--- config.mk ---
export PLATFORM = asap7
export DESIGN_NAME = wb_regfile
export DESIGN_NICKNAME = d
export VERILOG_FILES = /design/src/rtl/riscv_pkg.sv /design/src/rtl/wb_result_mux.sv /design/src/rtl/wb_regfile.sv
export SDC_FILE = /design/constraint.sdc
export NUM_CORES = 2
export LEC_CHECK = 0
export ABC_CLOCK_PERIOD_IN_PS = 340
export BUFFER_PORTS_ARGS = -buffer_cell BUFx2_ASAP7_75t_R
export CORE_ASPECT_RATIO = 0.5
export CORE_MARGIN = 2
export CORE_UTILIZATION = 55
export CORNER = BC
export DETAILED_ROUTE_END_ITERATION = 16
export MAX_ROUTING_LAYER = M5
export PLACE_DENSITY = 0.74
export SLEW_MARGIN = 20
export SYNTH_ARGS = -nofsm -noshare
export SYNTH_HDL_FRONTEND = slang
export SYNTH_SLANG_ARGS = --single-unit
--- constraint.sdc ---
# times in ps, capacitances in fF
create_clock -name clk -period 340 [get_ports clk]
set_input_delay 17 -clock clk [delete_from_list [all_inputs] [get_ports clk]]
set_output_delay 17 -clock clk [all_outputs]
set_load 0.5 [all_outputs]
--- src/rtl/riscv_pkg.sv ---
// Shared RISC-V core constants and the writeback result-select encoding.
// Imported by the writeback-stage modules.
package riscv_pkg;

   localparam int XLEN      = 32;
   localparam int REG_IDX_W = 5;

   typedef enum logic [1:0] {
      RES_ALU  = 2'b00,
      RES_MEM  = 2'b01,
      RES_PC4  = 2'b10,
      RES_RSVD = 2'b11
   } result_src_e;

endpackage

--- src/rtl/wb_result_mux.sv ---
// Writeback result select: combinational, 0-cycle latency from the W-stage inputs.
// The reserved encoding (and any unknown one) yields all-zero, so X never reaches the array.
module wb_result_mux #(
   parameter int XLEN = riscv_pkg::XLEN
) (
   input  logic [1:0]      result_srcW,
   input  logic [XLEN-1:0] ALU_resultW,
   input  logic [XLEN-1:0] read_dataW,
   input  logic [XLEN-1:0] pcplus4W,
   output logic [XLEN-1:0] resultW
);
   import riscv_pkg::*;

   result_src_e sel;

   assign sel = result_src_e'(result_srcW);

   always_comb begin
      resultW = '0;
      case (sel)
         RES_ALU: resultW = ALU_resultW;
         RES_MEM: resultW = read_dataW;
         RES_PC4: resultW = pcplus4W;
         default: resultW = '0;
      endcase
   end

endmodule

--- src/rtl/wb_regfile.sv ---
// Writeback stage: result select, architectural register file with same-cycle write-to-read bypass.
// Single rising-edge design, synchronous active-high reset; WB_TRACE_EN adds a registered write trace.
module wb_regfile #(
   parameter int XLEN            = riscv_pkg::XLEN,
   parameter int NREGS           = 32,
   parameter int ZERO_REG_EN_IDX = 0
) (
   input  logic                     clk,
   input  logic                     reset,
   input  logic                     reg_writeW,
   input  logic [1:0]               result_srcW,
   input  logic [$clog2(NREGS)-1:0] rdW,
   input  logic [XLEN-1:0]          ALU_resultW,
   input  logic [XLEN-1:0]          read_dataW,
   input  logic [XLEN-1:0]          pcplus4W,
   input  logic [$clog2(NREGS)-1:0] rs1D,
   input  logic [$clog2(NREGS)-1:0] rs2D,
   output logic [XLEN-1:0]          rd1D,
   output logic [XLEN-1:0]          rd2D,
`ifdef WB_TRACE_EN
   output logic                     trace_valid,
   output logic [$clog2(NREGS)-1:0] trace_rd,
   output logic [XLEN-1:0]          trace_data,
`endif
   output logic [XLEN-1:0]          resultW
);
   import riscv_pkg::*;

   localparam int                IDX_W    = $clog2(NREGS);
   localparam logic [IDX_W-1:0]  ZERO_IDX = IDX_W'(ZERO_REG_EN_IDX);

   logic [XLEN-1:0] regs_q [NREGS];
   logic [XLEN-1:0] regs_d [NREGS];
   logic            wr_en;

   wb_result_mux #(
      .XLEN (XLEN)
   ) u_result_mux (
      .result_srcW (result_srcW),
      .ALU_resultW (ALU_resultW),
      .read_dataW  (read_dataW),
      .pcplus4W    (pcplus4W),
      .resultW     (resultW)
   );

   // Reset wins over a coincident write, and also kills the bypass while held.
   assign wr_en = reg_writeW && (rdW != ZERO_IDX) && !reset;

   always_comb begin
      regs_d = regs_q;
      if (wr_en) begin
         regs_d[rdW] = resultW;
      end
      regs_d[ZERO_REG_EN_IDX] = '0;
   end

   always_ff @(posedge clk) begin
      if (reset) begin
         for (int i = 0; i < NREGS; i++) begin
            regs_q[i] <= '0;
         end
      end else begin
         regs_q <= regs_d;
      end
   end

   always_comb begin
      rd1D = regs_q[rs1D];
      if (rs1D == ZERO_IDX) begin
         rd1D = '0;
      end else if (wr_en && (rdW == rs1D)) begin
         rd1D = resultW;
      end
   end

   always_comb begin
      rd2D = regs_q[rs2D];
      if (rs2D == ZERO_IDX) begin
         rd2D = '0;
      end else if (wr_en && (rdW == rs2D)) begin
         rd2D = resultW;
      end
   end

`ifdef WB_TRACE_EN
   logic             trace_valid_q, trace_valid_d;
   logic [IDX_W-1:0] trace_rd_q,    trace_rd_d;
   logic [XLEN-1:0]  trace_data_q,  trace_data_d;

   always_comb begin
      trace_valid_d = wr_en;
      trace_rd_d    = trace_rd_q;
      trace_data_d  = trace_data_q;
      if (wr_en) begin
         trace_rd_d   = rdW;
         trace_data_d = resultW;
      end
   end

   always_ff @(posedge clk) begin
      if (reset) begin
         trace_valid_q <= 1'b0;
         trace_rd_q    <= '0;
         trace_data_q  <= '0;
      end else begin
         trace_valid_q <= trace_valid_d;
         trace_rd_q    <= trace_rd_d;
         trace_data_q  <= trace_data_d;
      end
   end

   assign trace_valid = trace_valid_q;
   assign trace_rd    = trace_rd_q;
   assign trace_data  = trace_data_q;
`endif

endmodule

==> flow_summary.toml <==
[outcome]
outcome = "finished, violations left"
violations = "slew limit"

[synth]
synth_top_cell_by_area = "DFFHQNx1"
yosysSeqAreaShare_pct = 32.8
synth_warnings = 1
netlist_area_um2 = 881
ys_ff_latch = 992
yosys.area.top_type_share_pct = 32.8
syn_inst = 7344
async_flop_share_pct = 0
syn-num-nets = 7460
synthTopCellsByArea = "DFFHQNx1 33%, OA211x2 24%, NAND2x1 17%, BUFx2 5.9%, AO21x1 4.3%"
syn_avg_cell_area_um2 = 0.120
synth_top_flop_cell = "DFFHQNx1"
ys_types = 29

[sta]
whs_ps = 14.9
skew_ps = 0
hold_viol = 0
worstMarginPinSlew_ps = 394
slew_headroom_pct = -23.1
period_needed_ps = 325
rsz0062_at_grt = "false"
setup_viol = 0
slew_viol_final = 72
fin_ws_ps = 14.5
finalSetupTns_ps = 0
max_freq_mhz = 3070
post-route-period-util_pct = 95.7

[job]
drv_cap = 0

[global_route]
grt_pass1_vias = 62300
grt_max_degree = 167
overflow = 0
grt_pass1_wl_um = 40300
track_usage_pct = 21.7

[die]
die_h_um = 32.3
die_x_um = 60.6
rows = 104
core_um2 = 1590
dieArea_um2 = 1960
start_util_pct = 55.5
io_pins = 212

[cts]
htreeDepth = 2
cts.sinks = 992
cts_buffer_depth = 3
clk_pin_slew_ps = 16
cts_tree = "done"
cts_buffers = 47
clock_latency_ps = 77
root_buffer = "BUFx16f"
cts_resized = 0

[final_layout]
fin_nets = 7157
multi_input_area_um2 = 498
regMostFlops = "regs_q"
reg.largest.list = "regs_q (992)"
syn_to_final_growth_pct = 2.11
nFillCells = 7922
diodes = 0
ff_latch_area_um2 = 289
drive_gt1_share_pct = 39.2
finalInstanceArea_um2 = 900
largest_reg_flops = 992

[setup_path]
crit_path_max_fanout = 43
startpoint_type = "input pin"
criticalPathCategory = "input pin to output pin"
cp-end-kind = "output pin"
critPathArrivalTime_ps = 308
cp_data_required_time_ps = 323

[place]
port_buffers = 211
gp_congestion = 0.697
place_ws_ps = 29.5
place_area_um2 = 870
dpl.hpwl_um = 17800

[routing]
drt_iter0_markers = 2832
dr_wl_m3_um = 13300
ant_nets = 0
wl_per_cell_um = 3.88
drt-vias-per-instance = 10.1
route.vias.total = 75000
drc = 0
wl_um = 28700
dr_wl_m4_um = 5510
wl_m2_um = 9050
top_layer = "M5"
drtPass1Iterations = 6

[worst_hold_path]
hp-class = "input pin to flop"

[power]
power_per_cell_area_nw_per_um2 = 11200
vdd_ir_drop_max_uv = 7630
leakagePower_nw = 636
-- final cells by class --
| type | instances | share of cell area, % |
|---|---|---|
| Timing Repair Buffer | 510 | 5.38 |
| Clock buffer | 73 | 3.02 |
| Inverter | 603 | 2.95 |
| Tap cell | 314 | 1.02 |
| Sequential cell | 992 | 32.2 |
| Multi-Input combinational cell | 4887 | 55.4 |
| Clock inverter | 14 | 0.125 |
-- cells in the final DEF (no fill, tap or decap), types with 10 or more instances in the layout --
master / netlist / routed
NAND2x1: 1667 / 1665
AO221x1: 104 / 104
OA21x2: 219 / 219
AO21x1: 433 / 433
OR2x2: 31 / 31
OA211x2: 1808 / 1808
AO22x1: 32 / 32
BUFx12: 0 / 11
XNOR2x2: 10 / 10
BUFx3: 104 / 195
OR3x1: 109 / 104
AND2x2: 64 / 64
NOR2x1: 138 / 136
OAI21x1: 24 / 24
AO32x1: 52 / 52
BUFx2: 711 / 211
DFFHQNx1: 992 / 992
BUFx6f: 23 / 98
BUFx24: 0 / 52
AO33x2: 12 / 12
INVx1: 600 / 595
OR5x1: 13 / 13
INVx3: 0 / 15
OA22x2: 12 / 12
AND3x1: 36 / 34
OR4x1: 119 / 119
-- per-layer routing --
metal / track usage (%) / vias up
M2: 39.9 / 40600
M1: - / 25300
M4: 5.21 / 769
M7: - / -
M3: 33.2 / 8348
M5: 2.84 / 0
M6: - / 0
-- synth_stat cells (52+ instances only) --
cell type and number:
AO32x1 52, AO221x1 104, BUFx3 104, OR4x1 119
DFFHQNx1 992, INVx1 600, OA21x2 219, BUFx2 711
AO21x1 433, OR3x1 109, AND2x2 64, NAND2x1 1667
OA211x2 1808, NOR2x1 138
-- where the power goes --
group	total [W]	switching, W	internal [W]
registers	0.00447	0.0000323	0.00444
clock network	0.00408	0.00166	0.00241
logic	0.00156	0.000920	0.000643
-- metrics by stage --
step	instances	util, %	total power (W)
4_1_cts	7390	56.6	0.0100
6_report	7393	56.7	0.0101
3_3_place_gp	7298	54.8	0.00613
5_1_grt	7393	56.7	0.0102
2_1_floorplan	7344	-	0.00582
3_5_place_dp	7298	54.8	0.00614
-- final timing paths --
check / startpoint / end / slack (ps) / cells after the start
setup reg to reg: regs_q[350] / regs_q[350] / 244 / 3
hold / removal: read_dataW[30] / regs_q[958] / 15 / 3
hold reg to reg: regs_q[648] / regs_q[648] / 57 / 2
setup / recovery: rs2D[1] / rd2D[5] / 15 / 8
-- cells by family (layout without fill, tap and decap cells) --
| family | after synthesis | after routing | synth area share, % |
|---|---|---|---|
| simple gates | 2181 | 2181 | 21.9 |
| xor+xnor | 10 | 10 | 0.182 |
| flops | 992 | 992 | 32.8 |
| compound gates | 2696 | 2696 | 34.4 |
| buf+inv | 1465 | 1200 | 10.7 |
-- worst max-delay path, stage by stage --
cell and delay (ps):
BUFx4 23, NOR2x2 22, BUFx6f 24, OA211x2 65, OR4x1 28, AO32x1 29, AO21x1 22, BUFx2 17
-- what timing repair did --
| action | in CTS | in global routing |
|---|---|---|
| setup buffers | 0 | 1 |
| setup endpoints to repair | 0 | 1 |
| hold endpoints to repair | 5 | 0 |
| hold buffers | 5 | 0 |
Power figures use the tool's default switching activity.
